### src/rtl/instr_fetch_unit.sv
// Instruction fetch stage: owns the PC, issues one imem request at a time and hands instructions to decode.
// Optional misaligned-redirect trap is compiled in with FETCH_MISALIGN_TRAP_EN.
module instr_fetch_unit #(
  parameter logic [31:0] RESET_PC = 32'h0000_0000
) (
  input  logic        clk,
  input  logic        reset,
  output logic        imemReq,
  output logic [31:0] imemAddr,
  input  logic        imemReady,
  input  logic        imemRspValid,
  input  logic [31:0] imemRspData,
  output logic [31:0] instr,
  output logic [31:0] instrPc,
  output logic [31:0] instrPcPlus4,
  output logic        instrValid,
  input  logic        decodeReady,
  input  logic        redirect,
  input  logic [31:0] redirectPc
`ifdef FETCH_MISALIGN_TRAP_EN
  ,
  output logic        fetchFault,
  output logic [31:0] faultPc
`endif
);

  typedef enum logic [2:0] {
    IDLE,
    REQ,
    WAIT,
    HOLD
`ifdef FETCH_MISALIGN_TRAP_EN
    ,
    FAULT
`endif
  } state_t;

  state_t      state, stateNext;
  logic [31:0] pc, pcNext;
  logic        drop, dropNext;
  logic [31:0] instrNext, instrPcNext;
  logic        instrValidNext;
  logic [31:0] target;
  logic        redirectTaken;
`ifdef FETCH_MISALIGN_TRAP_EN
  logic        fetchFaultNext;
  logic [31:0] faultPcNext;
`endif

  assign instrPcPlus4 = instrPc + 32'd4;

`ifdef FETCH_MISALIGN_TRAP_EN
  assign target        = redirectPc;
  assign redirectTaken = redirect && (state != FAULT);
`else
  assign target        = redirectPc & ~32'h3;
  assign redirectTaken = redirect;
`endif

  always_comb begin
    stateNext      = state;
    pcNext         = pc;
    dropNext       = drop;
    instrNext      = instr;
    instrPcNext    = instrPc;
    instrValidNext = instrValid;
`ifdef FETCH_MISALIGN_TRAP_EN
    fetchFaultNext = fetchFault;
    faultPcNext    = faultPc;
`endif
    if (redirectTaken) begin
      // A redirect never consumes the held instruction and always refetches.
      pcNext         = target;
      instrValidNext = 1'b0;
      case (state)
        REQ: begin
          stateNext = imemReady ? WAIT : REQ;
          dropNext  = imemReady;
        end
        WAIT: begin
          stateNext = imemRspValid ? REQ : WAIT;
          dropNext  = !imemRspValid;
        end
        default: begin
          stateNext = REQ;
          dropNext  = 1'b0;
        end
      endcase
`ifdef FETCH_MISALIGN_TRAP_EN
      if (redirectPc[1:0] != 2'b00) begin
        stateNext      = FAULT;
        dropNext       = 1'b0;
        fetchFaultNext = 1'b1;
        faultPcNext    = redirectPc;
      end
`endif
    end else begin
      case (state)
        IDLE: stateNext = REQ;
        REQ:  if (imemReady) stateNext = WAIT;
        WAIT: begin
          if (imemRspValid) begin
            if (drop) begin
              dropNext  = 1'b0;
              stateNext = REQ;
            end else begin
              instrNext      = imemRspData;
              instrPcNext    = pc;
              instrValidNext = 1'b1;
              stateNext      = HOLD;
            end
          end
        end
        HOLD: begin
          if (decodeReady) begin
            instrValidNext = 1'b0;
            pcNext         = pc + 32'd4;
            stateNext      = REQ;
          end
        end
        default: stateNext = state;
      endcase
    end
  end

  // Request outputs are registered from the next state so they never see inputs combinationally.
  always_ff @(posedge clk or posedge reset) begin
    if (reset) begin
      state      <= IDLE;
      pc         <= RESET_PC;
      drop       <= 1'b0;
      imemReq    <= 1'b0;
      imemAddr   <= RESET_PC;
      instr      <= 32'h0;
      instrPc    <= RESET_PC;
      instrValid <= 1'b0;
`ifdef FETCH_MISALIGN_TRAP_EN
      fetchFault <= 1'b0;
      faultPc    <= 32'h0;
`endif
    end else begin
      state      <= stateNext;
      pc         <= pcNext;
      drop       <= dropNext;
      imemReq    <= (stateNext == REQ);
      imemAddr   <= pcNext;
      instr      <= instrNext;
      instrPc    <= instrPcNext;
      instrValid <= instrValidNext;
`ifdef FETCH_MISALIGN_TRAP_EN
      fetchFault <= fetchFaultNext;
      faultPc    <= faultPcNext;
`endif
    end
  end

endmodule

### config.mk
export PLATFORM = ihp-sg13g2
export DESIGN_NAME = instr_fetch_unit
export DESIGN_NICKNAME = d
export VERILOG_FILES = /design/src/rtl/instr_fetch_unit.sv
export SDC_FILE = /design/constraint.sdc
export NUM_CORES = 1
export LEC_CHECK = 0
export ABC_AREA = 1
export BUFFER_PORTS_ARGS = -buffer_cell sg13g2_buf_2
export CAP_MARGIN = 20
export CORE_ASPECT_RATIO = 0.7
export CORE_UTILIZATION = 40
export CTS_CLUSTER_SIZE = 8
export DETAILED_ROUTE_END_ITERATION = 8
export PLACE_DENSITY_LB_ADDON = 0.25
export SYNTH_ARGS = -nofsm -noshare
export SYNTH_HDL_FRONTEND = slang
export SYNTH_SLANG_ARGS = --single-unit
### constraint.sdc
create_clock -name clk -period 4.45 [get_ports clk]
set_clock_uncertainty 0.15 [all_clocks]
set_input_delay 0.2225 -clock clk [delete_from_list [all_inputs] [get_ports clk]]
set_output_delay 0.2225 -clock clk [all_outputs]
set_load 0.03 [all_outputs]
==> results.txt, run 1 <==
Antenna Cells - 0
cell count after placement - 722
total die area - 0.03385 mm2
slack of the worst reg-to-reg path - 1170 ps
post-cts resize count - 0
area of the core - 0.02142 mm2
most frequent standard cell in the layout excluding fill and tap cells - sg13g2_buf_2
clock tree from TritonCTS - done
Layout Cells excl Fill - 797
relative slew slack - 88.27%
total CTS buffers - 17
vias post-DR - 4,483
distinct cell type count of the synthesized netlist - 26
part of the Yosys area used for sequential elements - 54.41%
post-layout instance area - 0.01223 mm2
logic depth of the worst setup path including buffers - 26
area grow syn2layout - 38.58%
wire length of the first global-routing pass - 33.59 mm
slowest stage cell on the critical path - sg13g2_nor3_2
max-fanout violation count - 1
data arrival time of the critical path - 3430 ps
final count of pins violating max slew - 0
count of H-tree levels built during CTS - 4
Final #Nets - 855
cell occurring most often along the worst timing path - sg13g2_nand2_2
maximum buffer depth of the clock tree - 2
maximum capacitance violations - 0
pin count of the biggest net entering global routing - 17
power consumption - 4.153 mW
path type of the worst setup path - register to output pin
Synth Instances - 511
Bufs and invs on worst path - 1
peak ir drop on the vdd network - 4.322 mV
root buffer selected by CTS - sg13g2_buf_8
Highest Clock Rate - 0.2627 GHz
final period utilization - 85.55%
Global Route Usage Sum - 8.561%
number of I/O pins - 200
violated checks - max-fanout violations
min cycle time layout - 3807 ps
# Post-CTS Setup Buffers - 0
capture instance of the worst register-to-register path - pc[31]$_DFFE_PP0P_
start point of the worst hold path - redirectPc[24]
class of the most critical hold timing path - input port to register
post-synthesis register bit count - 98
cell area after technology mapping - 0.008823 mm2
endpoint kind of the worst setup timing path - output pin
endpoint of the worst hold-timing path - pc[24]$_DFFE_PP0P_
Tap Count - 0
element type at the critical path start - register
Final setup violation count - 0
largest stage delay on the critical path - 240 ps
hold-critical path depth - 3
post-detailed-routing wire length - 21.70 mm
number of cell rows - 32
die span in x - 212.5 um
clock sink count - 98
Register-to-Register Path Depth - 15
wire length per cell after detailed routing - 27.23 um
setup repair after global routing missed its margin - false
sum of net half-perimeters after detailed placement - 16.94 mm
Hold-fix buffers, CTS - 43
starting utilization of the core area - 41.18%
Initial DRC Count - 207
leakage dissipation - 665.6 nW
GPL Wtd Cong - 0.5416
chip height - 159.3 um
DRT antenna net count - 0
cell family contributing the most delay on the critical path - simple AND/OR/NAND/NOR gates
Initial DRT Pass Iterations - 4
worst path setup slack after routing - 643.0 ps
placed inst area - 0.01068 mm2
remaining global-route overflow - 0
antenna violations before repair - 0
share of layout cells above drive strength 1 - 28.36%
total power per unit cell area - 339.7 mW/mm2
Worst-Margin Slew - 294.1 ps
clock latency on the worst-skew pair - 300 ps
post-DR vias/cell - 5.625
Critical Path Fanout Max - 5
most used cells in the layout excluding fill and tap cells - 191 x sg13g2_buf_2, 98 x sg13g2_dfrbpq_1, 69 x sg13g2_inv_1
Port-buffer cells - 191
DRC violations left - 0
total count of hold-check failures in the final report - 0
pre-CTS worst setup slack - 857.1 ps
outcome - finished, violations left
CP Data Required Time - 4080 ps
via count of the first global-routing pass - 4,788
clock-pin slew reported for the worst setup and hold paths after clock tree synthesis - 30 ps
launching point of the worst reg2reg path - pc[2]$_DFFE_PP0P_
Synth warnings - 1
setup_tns - 0 ps
Syn Area/Cell - 17.27 um2
state kept, by name (all words and copies together) (netlist names):
register    flops
instrValid      1
instrPc        30
imemReq         1
drop            1
pc             30
state           3
instr          32
synthesized netlist by cell type (all sizes together):
library cell  number  share of area, %
a21oi             44               4.5
nor4               2              0.25
o21ai             51               5.2
a21o              14               2.0
dfrbpq            98                54
xor2              12               2.0
nand3             11               1.1
tielo              1             0.082
a22oi             11               1.4
inv               55               3.4
xnor2             26               4.3
mux2              33               6.8
buf               29               2.6
nor3               9               1.4
nand2b             6              0.62
or2                1              0.10
nand4              7              0.86
nand2             53               4.7
nor2b              8              0.90
nor2              40               3.3
power by group:
| group | switching (mW) | internal (mW) | total [mW] |
|---|---|---|---|
| sequential | 0.212 | 1.70 | 1.91 |
| combinational | 0.880 | 0.537 | 1.42 |
| clock | 0.276 | 0.547 | 0.824 |
tightest hold or removal path: cells and delay by family:
kind / cells / cell delay [ps]
AO/OA/AOI/OAI: 2 / 140
buffers and inverters: 1 / 70
logic make-up (layout without fill, tap and decap cells):
logic type	count (synthesis)	in the layout	synth area share, %
simple gates	137	137	13.35
other cells	1	6	0.08226
buf+inv	84	365	5.984
mux	33	33	6.786
compound gates	120	120	13.14
flops	98	98	54.41
xor+xnor	38	38	6.252
how the worst max path moves through the flow:
stage / endpoint / from
global route: instrPcPlus4[30] / instrPc[2]$_DFFE_PP0P_
CTS: instrPcPlus4[30] / instrPc[3]$_DFFE_PP0P_
floorplan: instrPcPlus4[31] / instrPc[3]$_DFFE_PP0P_
detailed placement: instrPcPlus4[30] / instrPc[2]$_DFFE_PP0P_
global placement: instrPcPlus4[30] / instrPc[3]$_DFFE_PP0P_
finish: instrPcPlus4[30] / instrPc[3]$_DFFE_PP0P_
final cells by class:
type                    instances  area [um2]
fillers                      1155        9197
repair buffers                279        2771
multi-input cells             328        3487
clock inverters                14       76.20
clock buffers                  17       749.3
inverters                      55       299.4
tie cells                       6       43.55
flip-flops and latches         98        4801
per-layer routing:
metal   vias up  global-route usage [%]  part of all wire (%)  wire [um]
Metal3       74                   13.14                    43       9413
Metal5        -                       0                 0.032          7
Metal1     2317                       -                     -          -
Metal2     2089                   21.93                    55      11900
Metal4        3                 0.07767                   1.7        379
stage by stage:
stage          util (%)  hold slack [ps]
2_1_floorplan         -            139.3
3_3_place_gp      49.86            129.7
3_5_place_dp      49.86            144.2
4_1_cts           57.00            8.705
5_1_grt           57.07            2.231
6_report          57.07            21.20
(Power assumes the default switching activity.)
==> inputs of run 2 (changes only) <==
==> constraint.sdc (replaced) <==
create_clock -name clk -period 4.45 [get_ports clk]
set_clock_uncertainty 0.15 [all_clocks]
set_input_delay 1.335 -clock clk [delete_from_list [all_inputs] [get_ports clk]]
set_output_delay 1.335 -clock clk [all_outputs]
set_load 0.03 [all_outputs]
==> run 2 against run 1 <==
  * The flow still finishes with violations (max-fanout violations)
  * Die area did not move
  * Routed wire length shrank 3.8%
  * Via count shrank 3.8%
  * Sequential power about the same
  * Fmax is 8.3% lower
  * Critical path type unchanged
  * Highest routed layer is now Metal4
==> results.txt, run 2 (same netlist as run 1, synthesis figures left out) <==
outcome - finished, violations left
violated checks - max-fanout violations
wire length of the first global-routing pass - 32.09 mm
total power per unit cell area - 353.5 mW/mm2
wire length per cell after detailed routing - 27.03 um
pre-CTS worst setup slack - -170.4 ps
Antenna Cells - 0
clock tree from TritonCTS - done
Initial DRT Pass Iterations - 4
most frequent standard cell in the layout excluding fill and tap cells - sg13g2_buf_2
area grow syn2layout - 32.74%
chip height - 159.3 um
number of I/O pins - 200
cell occurring most often along the worst timing path - sg13g2_nand2_2
Critical Path Fanout Max - 5
pin count of the biggest net entering global routing - 17
maximum buffer depth of the clock tree - 2
post-DR vias/cell - 5.588
remaining global-route overflow - 0
most used cells in the layout excluding fill and tap cells - 192 x sg13g2_buf_2, 98 x sg13g2_dfrbpq_1, 69 x sg13g2_inv_1
Tap Count - 0
maximum capacitance violations - 0
Top Registers - instr: 32 flops, instrPc: 30 flops, pc: 30 flops
total die area - 0.03385 mm2
slack of the worst reg-to-reg path - 1190 ps
hold-critical path depth - 2
via count of the first global-routing pass - 4,598
launching point of the worst reg2reg path - pc[2]$_DFFE_PP0P_
GPL Wtd Cong - 0.5524
largest stage delay on the critical path - 190 ps
class of the most critical hold timing path - register to register
DRT antenna net count - 0
clock sink count - 98
post-detailed-routing wire length - 20.86 mm
sum of net half-perimeters after detailed placement - 16.80 mm
total CTS buffers - 17
antenna violations before repair - 0
Port-buffer cells - 191
min cycle time layout - 4150 ps
Final #Nets - 830
area of the core - 0.02142 mm2
Initial DRC Count - 235
endpoint of the worst hold-timing path - instrValid$_DFFE_PP0P_
starting utilization of the core area - 41.18%
start point of the critical path - instrPc[3]$_DFFE_PP0P_
peak ir drop on the vdd network - 5.321 mV
element type at the critical path start - register
Worst-Margin Slew - 387.2 ps
slowest stage cell on the critical path - sg13g2_dfrbpq_1
Final setup violation count - 0
count of H-tree levels built during CTS - 4
path type of the worst setup path - register to output pin
die span in x - 212.5 um
vias post-DR - 4,314
CP Data Required Time - 2960 ps
total count of hold-check failures in the final report - 0
Highest Clock Rate - 0.2409 GHz
leakage dissipation - 691.4 nW
endpoint kind of the worst setup timing path - output pin
clock latency on the worst-skew pair - 300 ps
start point of the worst hold path - instrValid$_DFFE_PP0P_
Largest register FFs - 32
root buffer selected by CTS - sg13g2_buf_8
number of filler instances in the final layout - 1,169
Hold-fix buffers, CTS - 0
power consumption - 4.140 mW
Register-to-Register Path Depth - 15
relative slew slack - 84.56%
max-fanout violation count - 1
worst path setup slack after routing - 299.6 ps
final period utilization - 93.27%
storage element area - 0.004801 mm2
final count of pins violating max slew - 0
DRC violations left - 0
multi-input logic area - 0.003527 mm2
data arrival time of the critical path - 2670 ps
number of cell rows - 32
Global Route Usage Sum - 8.243%
clock-pin slew reported for the worst setup and hold paths after clock tree synthesis - 30 ps
share of layout cells above drive strength 1 - 31.09%
capture instance of the worst register-to-register path - pc[31]$_DFFE_PP0P_
largest register by flop count - instr
[run 2: report_power, final]
group          total (mW)  internal, mW  switching [mW]
Sequential           1.91          1.70           0.208
Clock               0.827         0.548           0.279
Combinational        1.41         0.529           0.878
Total                4.14          2.77            1.36
[run 2: final cells by class]
class	count	area share, %
clock buffers	17	6.398
tie cells	6	0.3718
inverters	55	2.556
clock inverters	14	0.6507
repair buffers	254	18.92
multi-input cells	328	30.12
flip-flops and latches	98	40.99
[run 2: layer usage]
| layer | vias to the layer above | share of wire, % | wire (um) | global-route usage (%) |
|---|---|---|---|---|
| Metal5 | - | 0 | 0 | 0 |
| Metal4 | 0 | 1.3 | 266 | 0 |
| Metal3 | 56 | 44 | 9143 | 13.11 |
| Metal2 | 1989 | 55 | 11450 | 20.61 |
| Metal1 | 2269 | - | - | - |
[run 2: stage by stage]
| step | TNS, ps | instances | instance area [um2] | hold slack, ps | utilization [%] |
|---|---|---|---|---|---|
| after detailed placement | -520.3 | 724 | 10700 | 133.9 | 49.94 |
| after global routing | -16.58 | 772 | 11710 | 168.8 | 54.67 |
| final | 0 | 772 | 11710 | 140.1 | 54.67 |
| after global placement | -155.6 | 724 | 10700 | 127.6 | 49.94 |
| after CTS | 0 | 760 | 11610 | 142.4 | 54.20 |
| after floorplan | 0 | 516 | 8860 | 139.3 | - |
[run 2: worst max path at each step]
stage,end,slack (ps),cells past startpoint
2_1_floorplan,instrPcPlus4[31],280,24
3_3_place_gp,instrPcPlus4[30],-50,26
3_5_place_dp,instrPcPlus4[30],-170,26
4_1_cts,instrPcPlus4[30],10,28
5_1_grt,instrPcPlus4[30],-8,28
6_report,instrPcPlus4[30],300,28
[run 2: critical path: cells and delay by family, from the launching register on]
kind                   cells  cell delay [ps]
buffers and inverters      3              320
AND/OR/NAND/NOR           25             1850
flip-flops                 1              190
[run 2: repair_timing]
action,in CTS,in global routing
pin swaps,3,5
resized for setup,9,3
endpoints found under the setup margin,7,6
setup buffers,5,12
==> inputs of run 3 (changes only) <==
--- a/config.mk
+++ b/config.mk
@@ -8,8 +8,10 @@
 export ABC_AREA = 1
 export BUFFER_PORTS_ARGS = -buffer_cell sg13g2_buf_2
 export CAP_MARGIN = 20
+export CELL_PAD_IN_SITES_DETAIL_PLACEMENT = 0
+export CELL_PAD_IN_SITES_GLOBAL_PLACEMENT = 1
 export CORE_ASPECT_RATIO = 0.7
-export CORE_UTILIZATION = 40
+export CORE_UTILIZATION = 28
 export CTS_CLUSTER_SIZE = 8
 export DETAILED_ROUTE_END_ITERATION = 8
 export PLACE_DENSITY_LB_ADDON = 0.25
==> run 3 against run 2 <==
  * The flow still finishes with violations (max-fanout violations)
  * Via count decreased by 1.0%
  * Final cell count grew 1.0%
  * Combinational power about the same
  * Routed wire length increased by 8.3%
  * Die area up 34%
  * Sequential share of layout area is 0.18 points lower
  * Worst setup slack improved by 1.8 ps
  * Clock-buffer cell count stayed put
  * Critical path depth unchanged
  * First-iteration DRC count down 8.5%
  * Flip-flop and latch count is the same
  * Clock power up 1%
==> results.txt, run 3 (same netlist as run 1, synthesis figures left out) <==
total CTS buffers - 17
final count of pins violating max slew - 0
pin count of the biggest net entering global routing - 17
worst path setup slack after routing - 301.3 ps
chip height - 183.5 um
peak ir drop on the vdd network - 6.943 mV
Hold-fix buffers, CTS - 0
cell occurring most often along the worst timing path - sg13g2_nand2_2
power consumption - 4.152 mW
endpoint of the worst hold-timing path - instrValid$_DFFE_PP0P_
largest stage delay on the critical path - 190 ps
element type at the critical path start - register
starting utilization of the core area - 29.02%
DRT antenna net count - 0
post-DR vias/cell - 5.474
class of the most critical hold timing path - register to register
Register-to-Register Path Depth - 15
count of H-tree levels built during CTS - 4
wire length per cell after detailed routing - 28.96 um
DRC violations left - 0
start point of the worst hold path - instrValid$_DFFE_PP0P_
Tap Count - 0
die span in x - 247.2 um
path type of the worst setup path - register to output pin
maximum capacitance violations - 0
GPL Wtd Cong - 0.5243
min cycle time layout - 4149 ps
leakage dissipation - 1227 nW
outcome - finished, violations left
Critical Path Fanout Max - 2
slowest stage cell on the critical path - sg13g2_dfrbpq_1
relative slew slack - 83.02%
data arrival time of the critical path - 2660 ps
pre-CTS worst setup slack - -103.4 ps
slack of the worst reg-to-reg path - 1090 ps
Initial DRC Count - 215
max-fanout violation count - 1
worst-case hold slack - 143.1 ps
share of layout cells above drive strength 1 - 30.51%
area grow syn2layout - 33.33%
maximum buffer depth of the clock tree - 2
most frequent standard cell in the layout excluding fill and tap cells - sg13g2_buf_2
total count of hold-check failures in the final report - 0
final core area utilization - 38.69%
Final setup violation count - 0
violated checks - max-fanout violations
number of I/O pins - 200
clock sink count - 98
largest register by flop count - instr
area of the core - 0.03041 mm2
hold-critical path depth - 2
Final #Nets - 838
clock tree from TritonCTS - done
Highest Clock Rate - 0.2410 GHz
remaining global-route overflow - 0
Top Registers - instr: 32 flops, instrPc: 30 flops, pc: 30 flops
number of cell rows - 38
Worst-Margin Slew - 425.6 ps
Largest register FFs - 32
sum of net half-perimeters after detailed placement - 18.09 mm
Antenna Cells - 0
final period utilization - 93.23%
antenna violations before repair - 0
clock latency on the worst-skew pair - 300 ps
total die area - 0.04536 mm2
vias post-DR - 4,270
capture instance of the worst register-to-register path - pc[31]$_DFFE_PP0P_
launching point of the worst reg2reg path - pc[2]$_DFFE_PP0P_
root buffer selected by CTS - sg13g2_buf_8
post-detailed-routing wire length - 22.59 mm
total power per unit cell area - 352.9 mW/mm2
wire length of the first global-routing pass - 33.64 mm
via count of the first global-routing pass - 4,593
clock-pin slew reported for the worst setup and hold paths after clock tree synthesis - 30 ps
endpoint kind of the worst setup timing path - output pin
CP Data Required Time - 2960 ps
Port-buffer cells - 191
most used cells in the layout excluding fill and tap cells - 191 x sg13g2_buf_2, 98 x sg13g2_dfrbpq_1, 69 x sg13g2_inv_1, 69 x sg13g2_buf_1, 51 x sg13g2_o21ai_1
Initial DRT Pass Iterations - 4
Global Route Usage Sum - 6.569%
==> run 3: changes by cell type in the layout (fill, tap and decap cells not counted) <==
cell           delta
sg13g2_nor2_2     -1
sg13g2_buf_2      -1
sg13g2_nor2_1     +1
sg13g2_buf_1      +9
==> run 3: cell type report <==
cell class	count	area [um2]
tie cells	6	43.55
multi-input cells	328	3524
clock inverters	14	76.20
clock buffers	17	749.3
repair buffers	262	2272
fillers	1970	18640
inverters	55	299.4
flip-flops and latches	98	4801
==> run 3: worst max-delay path: cells and delay by family (launching register included) <==
| family | cells | cell delay (ps) |
|---|---|---|
| AND/OR/NAND/NOR | 22 | 1600 |
| XOR/XNOR | 1 | 100 |
| flip-flops | 1 | 190 |
| buffers and inverters | 5 | 460 |
==> run 3: through the flow <==
| stage | TNS [ps] | cell area, um2 | cells |
|---|---|---|---|
| 2_1_floorplan | 0 | 8860 | 516 |
| 3_3_place_gp | -58.08 | 10730 | 729 |
| 3_5_place_dp | -357.2 | 10730 | 729 |
| 4_1_cts | 0 | 11620 | 762 |
| 5_1_grt | -39.63 | 11760 | 780 |
| 6_report | 0 | 11760 | 780 |
==> run 3: worst max-delay path by stage <==
stage | from | end | cells past startpoint
final | instrPc[2]$_DFFE_PP0P_ | instrPcPlus4[27] | 28
after global routing | instrPc[2]$_DFFE_PP0P_ | instrPcPlus4[30] | 28
after CTS | instrPc[3]$_DFFE_PP0P_ | instrPcPlus4[30] | 27
after detailed placement | instrPc[3]$_DFFE_PP0P_ | instrPcPlus4[30] | 26
after global placement | instrPc[3]$_DFFE_PP0P_ | instrPcPlus4[30] | 26
after floorplan | instrPc[3]$_DFFE_PP0P_ | instrPcPlus4[31] | 24
==> run 3: per-layer routing <==
layer / share of wire (%) / routed length [um] / global-route usage (%) / up-vias
Metal1: - / - / - / 2294
Metal2: 55 / 12450 / 16.42 / 1933
Metal3: 44 / 9834 / 10.46 / 43
Metal4: 1.4 / 305 / 0.06815 / 0
Metal5: 0 / 0 / 0 / -
==> run 3: timing repair <==
item                                    4_1_cts  5_1_grt
resized for setup                             8        3
hold endpoints to repair                      0        0
setup buffers                                 2       18
endpoints found under the setup margin        9        6
pin swaps                                     1        6
==> run 3: power by group <==
group          total [mW]  internal (mW)  switching, mW
combinational        1.41          0.531          0.881
sequential           1.91           1.70          0.207
clock               0.835          0.548          0.286
